--- config.mk ---
export PLATFORM = asap7
export DESIGN_NAME = bcd_serial_addsub
export DESIGN_NICKNAME = d
export VERILOG_FILES = /design/src/rtl/bcd_serial_addsub.sv
export SDC_FILE = /design/constraint.sdc
export NUM_CORES = 1
export LEC_CHECK = 0
export CORE_ASPECT_RATIO = 0.8
export CORE_MARGIN = 0.75
export CORE_UTILIZATION = 65
export CORNER = BC
export DETAILED_ROUTE_END_ITERATION = 10
export DONT_BUFFER_PORTS = 1
export GPL_TIMING_DRIVEN = 0
export PLACE_DENSITY = 0.84
export SETUP_SLACK_MARGIN = 40.0
export SLEW_MARGIN = 25
export SYNTH_ARGS = -nofsm -noshare
export SYNTH_HDL_FRONTEND = slang
export SYNTH_SLANG_ARGS = --single-unit
export TNS_END_PERCENT = 5
--- constraint.sdc ---
# times in ps, capacitances in fF
create_clock -name clk -period 910 [get_ports clk]
set_clock_uncertainty 15 [all_clocks]
set_input_delay 182 -clock clk [delete_from_list [all_inputs] [get_ports clk]]
set_output_delay 182 -clock clk [all_outputs]
set_load 3 [all_outputs]
--- src/rtl/bcd_serial_addsub.sv ---
// Digit-serial packed-BCD adder/subtractor: one shared digit cell processes one
// digit per clock, LSD first, framed by a start/busy/done handshake.
module bcd_serial_addsub #(
  parameter int DIGITS = 4
) (
  input  logic                  clk,
  input  logic                  rst_n,
  input  logic                  start_i,
  input  logic                  op_sub_i,
  input  logic [4*DIGITS-1:0]   a_i,
  input  logic [4*DIGITS-1:0]   b_i,
  output logic                  busy_o,
  output logic                  done_o,
  output logic [4*DIGITS-1:0]   result_o,
  output logic                  cout_o,
  output logic                  invalid_o
);

  localparam int W    = 4 * DIGITS;
  localparam int IDXW = (DIGITS > 1) ? $clog2(DIGITS) : 1;

  typedef enum logic [1:0] {
    IDLE = 2'd0,
    RUN  = 2'd1,
    DONE = 2'd2
  } state_e;

  state_e           state_q;
  logic [W-1:0]     a_q;
  logic [W-1:0]     b_q;
  logic             op_q;
  logic             carry_q;
  logic [IDXW-1:0]  idx_q;
  logic [W-1:0]     dig_q;
  logic             inv_q;
  logic             busy_q;
  logic             done_q;
  logic [W-1:0]     result_q;
  logic             cout_q;
  logic             invalid_q;

  logic [3:0]       a_dig_s;
  logic [3:0]       b_raw_s;
  logic [3:0]       b_eff_s;
  logic [4:0]       sum_s;
  logic [4:0]       adj_s;
  logic [3:0]       digit_s;
  logic             carry_d;
  logic [W-1:0]     dig_d;
  logic             last_s;

  // True when any 4-bit group of the operand is not a decimal digit.
  function automatic logic has_bad_digit(input logic [W-1:0] v);
    logic bad;
    bad = 1'b0;
    for (int d = 0; d < DIGITS; d++) begin
      if (v[4*d +: 4] > 4'd9) begin
        bad = 1'b1;
      end else begin
        bad = bad;
      end
    end
    return bad;
  endfunction

  // Shared digit cell: nine's complement of b for subtraction, decimal adjust.
  always_comb begin
    a_dig_s = a_q[4*int'(idx_q) +: 4];
    b_raw_s = b_q[4*int'(idx_q) +: 4];
    b_eff_s = op_q ? (4'd9 - b_raw_s) : b_raw_s;
    sum_s   = {1'b0, a_dig_s} + {1'b0, b_eff_s} + {4'b0000, carry_q};
    adj_s   = 5'd0;
    if (sum_s > 5'd9) begin
      adj_s   = sum_s - 5'd10;
      digit_s = adj_s[3:0];
      carry_d = 1'b1;
    end else begin
      digit_s = sum_s[3:0];
      carry_d = 1'b0;
    end
    dig_d = dig_q;
    dig_d[4*int'(idx_q) +: 4] = digit_s;
    last_s = (idx_q == IDXW'(DIGITS - 1));
  end

  // Control FSM with registered handshake and result outputs.
  always_ff @(posedge clk or negedge rst_n) begin
    if (!rst_n) begin
      state_q   <= IDLE;
      a_q       <= '0;
      b_q       <= '0;
      op_q      <= 1'b0;
      carry_q   <= 1'b0;
      idx_q     <= '0;
      dig_q     <= '0;
      inv_q     <= 1'b0;
      busy_q    <= 1'b0;
      done_q    <= 1'b0;
      result_q  <= '0;
      cout_q    <= 1'b0;
      invalid_q <= 1'b0;
    end else begin
      case (state_q)
        IDLE, DONE: begin
          done_q <= 1'b0;
          if (start_i) begin
            a_q     <= a_i;
            b_q     <= b_i;
            op_q    <= op_sub_i;
            carry_q <= op_sub_i;
            idx_q   <= '0;
            dig_q   <= '0;
            inv_q   <= has_bad_digit(a_i) | has_bad_digit(b_i);
            busy_q  <= 1'b1;
            state_q <= RUN;
          end else begin
            busy_q  <= 1'b0;
            state_q <= IDLE;
          end
        end
        RUN: begin
          dig_q   <= dig_d;
          carry_q <= carry_d;
          idx_q   <= idx_q + IDXW'(1);
          if (last_s) begin
            // Last digit lands directly in the output registers on entry to DONE.
            state_q   <= DONE;
            busy_q    <= 1'b0;
            done_q    <= 1'b1;
            result_q  <= inv_q ? '0 : dig_d;
            cout_q    <= inv_q ? 1'b0 : carry_d;
            invalid_q <= inv_q;
          end else begin
            state_q <= RUN;
          end
        end
        default: begin
          state_q <= IDLE;
          busy_q  <= 1'b0;
          done_q  <= 1'b0;
        end
      endcase
    end
  end

  assign busy_o    = busy_q;
  assign done_o    = done_q;
  assign result_o  = result_q;
  assign cout_o    = cout_q;
  assign invalid_o = invalid_q;

endmodule

### Word-level counts from Yosys, hierarchy flattened

Cells that the tools add are included.

| storage, ports and cells | value |
|---|---|
| register bits | 75 |
| input bits | 36 |
| output and inout port bits | 20 |
| logic and storage cells | 76 |

| operators by class | value |
|---|---|
| add/sub/neg operators | 6 |
| $lt $le $gt $ge | 9 |
| eq/ne operators | 5 |
| shift operators | 4 |
| mux-type cells | 32 |
| bitwise logic cells | 1 |
| reductions and logical operators | 6 |

Operator list:

| cell | count |
|---|---|
| negation 4 -> 33 bit | 1 |
| variable shift 4 x 33 -> 16 bit (first input constant) | 1 |
| variable part select 4 x 33 -> 16 bit | 1 |
| > comparator 4 bit (second input constant) | 8 |
| two-way mux 16 bit | 2 |
| case mux 16 bit (2 select lines) | 1 |
| variable part select 16 x 5 -> 4 bit | 2 |
| two-way mux 1 bit | 20 |
| bitwise mux 16 bit | 1 |
| two-way mux 4 bit | 2 |
| case mux 2 bit (2 select lines) | 2 |
| AND reduction 2 bit | 3 |
| adder 4 x 4 -> 5 bit | 1 |
| adder 5 x 1 -> 5 bit | 1 |
| > comparator 5 x 4 -> 1 bit (second input constant) | 1 |
| equality test 2 bit (second input constant) | 2 |
| two-way mux 2 bit | 2 |
| inequality test 2 bit (second input constant) | 2 |
| case mux 1 bit (2 select lines) | 2 |
| subtractor 4 bit (first input constant) | 1 |
| subtractor 4 bit (second input constant) | 1 |
| adder 2 x 1 -> 2 bit (second input constant) | 1 |
| equality test 2 x 1 -> 1 bit (second input constant) | 1 |
| logical NOT 2 bit | 1 |
| other kinds (3) | 3 |

### Longest topological paths before layout

Gate-level depths: netlist of run 1.

| depth | value |
|---|---|
| word-level depth | 10 |
| depth in mapped cells | 18 |
| depth with buffers taken out | 14 |

### Worst setup path after synthesis of run 1

OpenSTA, ideal clock, no wires.

| timing path | value |
|---|---|
| path kind | register to register |
| start | register idx_q[0] |
| end | register dig_q[5] |
| library setup time | 5.9 ps |
| data arrival time | 450.6 ps |
| data required time | 889.1 ps |
| slack | 438.4 ps |
| stages on the path, launching flop included | 19 |
| buffers on the path | 4 |
| path through | DFFASRHQNx1 BUFx6f BUFx12f BUFx3 BUFx2 NAND2x1 OA211x2 AO21x1 XNOR2x2 FAx1 OR2x2 MAJx2 AO32x1 AOI21x1 FAx1 AO21x1 AO32x1 AND2x2 AO33x2 |

| on the way | value |
|---|---|
| longest elaborated chain between the ends | 10 |
| elaborated cells between the ends (all ways) | 14 |
| those cells by class | add/sub (5); order compare (1); shift (4); mux (4) |

RTL lines:

| what | line | source |
|---|---|---|
| start, declared | 33 | `logic [IDXW-1:0] idx_q;` |
| start signal, assigned | 124 | `idx_q <= idx_q + IDXW'(1);` |
| variable part select 16 x 5 -> 4 bit | 69 | `b_raw_s = b_q[4*int'(idx_q) +: 4];` |
| subtractor 4 bit | 70 | `b_eff_s = op_q ? (4'd9 - b_raw_s) : b_raw_s;` |
| two-way mux 4 bit | 70 |  |
| adder 4 x 4 -> 5 bit | 71 | `sum_s = {1'b0, a_dig_s} + {1'b0, b_eff_s} + {4'b0000, carry_q};` |
| adder 5 x 1 -> 5 bit | 71 |  |
| subtractor 4 bit or > comparator 5 x 4 -> 1 bit (tied branches) | 74, 73 |  |
| two-way mux 4 bit | 73 | `if (sum_s > 5'd9) begin` |
| variable part select 4 x 33 -> 16 bit | 82 | `dig_d[4*int'(idx_q) +: 4] = digit_s;` |
| bitwise mux 16 bit (*) | 82 |  |
| case mux 16 bit (2 select lines) (*) | 103 | `case (state_q)` |
| end signal, assigned | 122 | `dig_q <= dig_d;` |
| end, declared | 34 | `logic [W-1:0] dig_q;` |

Every way passes the cells marked *; elsewhere a longest branch is shown, timed or not.
A chain may end at the register's enable or synchronous reset.

### Final worst setup path of run 1

| timing path | value |
|---|---|
| start | register idx_q[0] |
| end | register dig_q[1] |

Same word-level chain as after synthesis.

==> results of run 1 <==
-- metrics by stage --
step	worst slack, ps	utilization (%)	area [um2]	hold WS [ps]	cells
5_1_grt	383	74.6	58.6	25.0	493
2_1_floorplan	438	-	55.6	21.8	420
3_5_place_dp	408	72.9	57.3	23.2	478
4_1_cts	402	74.6	58.6	23.5	493
3_3_place_gp	415	72.9	57.3	23.0	478
6_report	398	74.6	58.6	23.4	493
-- Yosys cell counts (2+ instances only) --
cell type	count	area share (%)
DFFASRHQNx1	71	51
INVx1	49	4.1
AO21x1	48	8.0
NOR2x1	23	3.8
AND3x1	19	3.2
NAND2x1	19	3.2
BUFx2	16	2.2
OAI22x1	16	4.4
OA21x2	15	2.9
OR3x1	10	1.7
OA211x2	9	2.0
OAI21x1	8	1.8
AND2x2	6	1.0
AO22x1	4	1.0
AO32x1	4	0.89
AO33x2	3	0.83
AOI21x1	3	0.67
BUFx3	3	0.50
FAx1	3	1.2
OR2x2	3	0.50
XOR2x2	3	0.92
OR4x1	2	0.39
-- path summary, 6_finish.rpt --
kind	to	slack [ps]	start
max	dig_q[1]	398	idx_q[0]
min	dig_q[3]	23	dig_q[3]
max reg2reg	dig_q[1]	398	idx_q[0]
min reg2reg	dig_q[3]	23	dig_q[3]
max in group asynchronous	b_q[12]	756	rst_n
min in group asynchronous	invalid_o	98	rst_n
-- per-layer routing --
layer	wire length (um)	vias up	GRT usage, %
M1	-	1263	-
M3	447	323	20.1
M6	0	0	0
M7	0	-	0
M5	48	0	3.91
M4	159	51	4.37
M2	357	1968	29.6
-- worst max-delay path, delay by kind of cell, from the launching register on --
family | cells | cell delay (ps)
and+or+nand+nor | 3 | 50
buffers and inverters | 4 | 81
xor gates and xnor gates | 1 | 22
DFF | 1 | 46
AOI/OAI and AO/OA | 7 | 165
adders and majority gates | 3 | 123
-- cell families after synthesis --
| kind of cell | share of synthesized area, % |
|---|---|
| flip-flops | 51.2 |
| buffers and inverters | 7.71 |
| XOR/XNOR | 1.55 |
| AO/OA/AOI/OAI | 23.5 |
| adder cells (fa/ha/maj) | 1.41 |
| AND/OR/NAND/NOR | 14.6 |
| other | 0.0832 |
-- sequential cells by signal, indices dropped and copies added (netlist names), 2 cells and up --
signal	cells
result_o	16
idx_q	2
b_q	16
a_q	16
dig_q	12
state_q	2
-- cell type report --
class | instances | area (um2) | share of cell area, %
Sequential cell | 71 | 26.9 | 45.9
Multi-Input combinational cell | 207 | 21.6 | 36.8
Tie cell | 71 | 3.11 | 5.30
Inverter | 50 | 2.22 | 3.78
Buffer | 21 | 1.84 | 3.13
Tap cell | 58 | 1.69 | 2.88
Clock buffer | 11 | 0.962 | 1.64
Clock inverter | 4 | 0.350 | 0.597
==> results.sh, run 1 <==
export IMPL_finalSetupTns_ps=0
export IMPL_cts_tree="built"
export IMPL_via_per_inst=7.31
export IMPL_synth_cell_type_count=35
export IMPL_place_congestion=0.582
export IMPL_startpoint_type="flop"
export IMPL_nFillCells=380
export IMPL_final_layout_size_suffix_gt1_share_pct=18.6
export IMPL_slew_headroom_pct=69.6
export IMPL_ctsHoldBuffers=0
export IMPL_first_iter_violations=121
export IMPL_start_util_pct=66.9
export IMPL_slew_violations=0
export IMPL_area_growth_pct=11.5
export IMPL_clkLatencyLatePin_ps=47
export IMPL_max_stage_delay_ps=77
export IMPL_clock_sinks=71
export IMPL_fin_crit_sh_pct=56.3
export IMPL_ys_flop_type="DFFASRHQNx1"
export IMPL_worstPathRequired_ps=938
export IMPL_cts_root_buf="BUFx2"
export IMPL_finalHoldViolCount=0
export IMPL_dpl_hpwl_um=772
export IMPL_synth_cell_area_um2=52.6
export IMPL_wl_per_cell_um=2.05
export IMPL_cap_violations=0
export IMPL_die_h_um=9.54
export IMPL_cts_resized=0
export IMPL_cts_buffers=9
export IMPL_hp_class="reg -> reg"
export IMPL_max_freq_ghz=1.95
export IMPL_grt_max_degree=72
export IMPL_grt_ovfl_total=0
export IMPL_ioPinCount=56
export IMPL_firstDrtPassIters=4
export IMPL_yosysWarningCount=1
export IMPL_grt_pass1_vias=3210
export IMPL_avgSynthCellArea_um2=0.150
export IMPL_postCtsSetupBuffers=0
export IMPL_clkTransAtPathRegs_ps=27
export IMPL_netlist_instances=350
export IMPL_crit_fanout=10
export IMPL_min_period_ps=512
export IMPL_tightest_slew_ps=97.3
export IMPL_ys_ff_latch=71
export IMPL_port_buffers=0
export IMPL_rsz0062_at_grt="no"
export IMPL_rows=29
export IMPL_routed_wl_mm=1.01
export IMPL_grt_pass1_wl_mm=1.60
export IMPL_crit_arrival_ps=540
export IMPL_clockBufferDepth=2
export IMPL_final_nets=470
export IMPL_slowest_stage="FAx1"
export IMPL_crit_chain="BUFx6f -> BUFx12f -> BUFx3 -> BUFx2 -> NAND2x1 -> OA211x2 -> AO21x1 -> XNOR2x2 -> FAx1 -> OR2x2 -> MAJx2 -> AO32x1 -> AOI21x1 -> FAx1 -> AO21x1 -> AO32x1 -> AND2x2 -> AO33x2"
export IMPL_critPathCaptureType="flop"
export IMPL_setup_viol=0
export IMPL_antenna_cells=0
export IMPL_timing_reg2reg_worst_path_depth=18
export IMPL_hold_path_depth=1
export IMPL_ant_nets=0
export IMPL_vias=3605
export IMPL_ys_seq_area_share_pct=51.2
export IMPL_die_w_um=11.6
export IMPL_outcome="finished clean"
export IMPL_grt_use_total_pct=11.7
export IMPL_final_cell_mix="DFFASRHQNx1 (71), TIEHIx1 (71), INVx1 (49), AO21x1 (48), BUFx2 (26)"
export IMPL_coreArea_um2=78.6
export IMPL_async_flop_share_pct=100
export IMPL_htreeDepth=3
export IMPL_worstSetupPathType="reg -> reg"
export IMPL_drc=0
export IMPL_die_area_um2=110
Power of run 1 is not shown: default switching activity piles up to over one toggle a cycle in this logic, so the estimate is an artifact.
==> inputs of run 2 (changes only) <==
--- a/config.mk
+++ b/config.mk
@@ -7,12 +7,12 @@
 export LEC_CHECK = 0
 export CORE_ASPECT_RATIO = 0.8
 export CORE_MARGIN = 0.75
-export CORE_UTILIZATION = 65
+export CORE_UTILIZATION = 63
 export CORNER = BC
 export DETAILED_ROUTE_END_ITERATION = 10
 export DONT_BUFFER_PORTS = 1
 export GPL_TIMING_DRIVEN = 0
-export PLACE_DENSITY = 0.84
+export PLACE_DENSITY = 0.81
 export SETUP_SLACK_MARGIN = 40.0
 export SLEW_MARGIN = 25
 export SYNTH_ARGS = -nofsm -noshare
==> constraint.sdc (replaced) <==
# times in ps, capacitances in fF
create_clock -name clk -period 500 [get_ports clk]
set_clock_uncertainty 15 [all_clocks]
set_input_delay 100 -clock clk [delete_from_list [all_inputs] [get_ports clk]]
set_output_delay 100 -clock clk [all_outputs]
set_load 3 [all_outputs]
==> results.sh, run 2 (synthesis results as in run 1) <==
export IMPL_holdWs_ps=16.8
export IMPL_clkTransAtPathRegs_ps=26
export IMPL_m2_length_um=356
export IMPL_ant_nets=0
export IMPL_slew_headroom_pct=61.8
export IMPL_outcome="finished clean"
export IMPL_die_h_um=9.67
export IMPL_cap_violations=0
export IMPL_min_period_ps=449
export IMPL_worstSetupPathType="reg -> reg"
export IMPL_grt_max_degree=72
export IMPL_die_w_um=11.7
export IMPL_hp_class="in -> async"
export IMPL_cp_top_family="compound AO/OA/AOI/OAI gates"
export IMPL_slew_violations=0
export IMPL_max_freq_ghz=2.23
export IMPL_ioPinCount=56
export IMPL_routed_wl_m3_um=480
export IMPL_coreArea_um2=82.7
export IMPL_nFillCells=458
export IMPL_r2r_slack_ps=51
export IMPL_critPathCaptureType="flop"
export IMPL_setup_viol=0
export IMPL_dpl_hpwl_um=763
export IMPL_cts_buffers=9
export IMPL_grt_pass1_wl_mm=1.62
export IMPL_cts_root_buf="BUFx2"
export IMPL_wl_per_cell_um=2.07
export IMPL_r2r_start="idx_q[0]"
export IMPL_htreeDepth=3
export IMPL_rsz0062_at_grt="no"
export IMPL_vias=3734
export IMPL_place_congestion=0.601
export IMPL_ctsHoldBuffers=0
export IMPL_rows=30
export IMPL_crit_chain="BUFx6f -> BUFx12f -> BUFx12f -> BUFx12f -> NAND2x1 -> OA211x2 -> AO21x1 -> XNOR2x2 -> FAx1 -> OR2x2 -> MAJx2 -> AO32x1 -> AOI21x1 -> FAx1 -> BUFx3 -> AO21x1 -> AO32x1 -> AND2x2 -> AO33x2"
export IMPL_final_cell_mix="DFFASRHQNx1 (71), TIEHIx1 (71), INVx1 (49), AO21x1 (48), BUFx2 (24)"
export IMPL_r2r_end="dig_q[1]"
export IMPL_tightest_slew_ps=122
export IMPL_port_buffers=0
export IMPL_start_util_pct=63.6
export IMPL_grt_pass1_vias=3271
export IMPL_clkLatencyLatePin_ps=48
export IMPL_antenna_cells=0
export IMPL_clock_sinks=71
export IMPL_finalHoldViolCount=0
export IMPL_finalSetupTns_ps=0
export IMPL_startpoint_type="flop"
export IMPL_cts_tree="built"
export IMPL_grt_ovfl_total=0
export IMPL_routed_wl_mm=1.05
export IMPL_worst_path_most_repeated_cell="BUFx12f"
export IMPL_fin_crit_sh_pct=89.8
export IMPL_stdcell_area_um2=60.2
export IMPL_place_area_um2=57.6
export IMPL_drc=0
export IMPL_multiInputGateArea_um2=21.6
export IMPL_timing_reg2reg_worst_path_depth=19
export IMPL_first_iter_violations=169
export IMPL_worstPathRequired_ps=528
export IMPL_max_stage_delay_ps=52
export IMPL_crit_arrival_ps=477
export IMPL_slowest_stage="FAx1"
export IMPL_seq_area_um2=26.9
export IMPL_wl_m4_um=170
export IMPL_firstDrtPassIters=4
export IMPL_final_layout_size_suffix_gt1_share_pct=21.2
export IMPL_area_growth_pct=14.5
export IMPL_crit_buf_inv=5
export IMPL_via_per_inst=7.34
export IMPL_clockBufferDepth=2
export IMPL_grt_use_total_pct=11.7
export IMPL_final_nets=484
export IMPL_die_area_um2=113
export IMPL_startpoint="idx_q[0]"
export IMPL_crit_fanout=10
==> run 2: changes by cell type in the layout (fill, tap and decap cells not counted) <==
cell and change:
BUFx3 +13, BUFx12f +2, BUFx2 -2, INVx3 +2
BUFx12 -1, BUFx8 +1, INVx4 -1
==> run 2: layout make-up <==
type	count	area share (%)
clock buffer	10	1.38
buffer	21	3.66
clock inverter	5	0.678
sequential	71	44.7
tap	60	2.91
timing repair buffer	14	2.03
inverter	50	3.68
tie	71	5.16
multi-input combinational	207	35.8
==> run 2: layer usage <==
layer | up-vias | share of wire [%] | track usage (%)
M1 | 1290 | - | -
M2 | 2035 | 34 | 28.6
M3 | 347 | 46 | 21.1
M4 | 62 | 16 | 4.99
M5 | 0 | 4.4 | 3.36
M6 | 0 | 0 | 0
M7 | - | 0 | 0
==> run 2: how the worst max path moves through the flow <==
stage | cells past startpoint | slack, ps | endpoint
after floorplan | 18 | 41 | dig_q[5]
after global placement | 18 | 17 | dig_q[1]
after detailed placement | 18 | 7 | dig_q[1]
after CTS | 19 | 41 | dig_q[1]
after global routing | 19 | 38 | dig_q[1]
final | 19 | 51 | dig_q[1]
==> run 2: timing repair <==
item	CTS	global route
gates cloned	0	0
setup buffers	3	11
resized for setup	0	1
pin swaps	2	5
endpoints found under the setup margin	12	11
==> run 2: through the flow <==
step / util [%] / setup WS, ps / instances
finish: 72.8 / 50.8 / 509
global route: 72.8 / 37.8 / 509
global placement: 69.7 / 16.9 / 480
CTS: 71.5 / 41.0 / 498
detailed placement: 69.7 / 7.32 / 480
floorplan: - / 40.6 / 420
Power of run 2 is left out for the same reason.
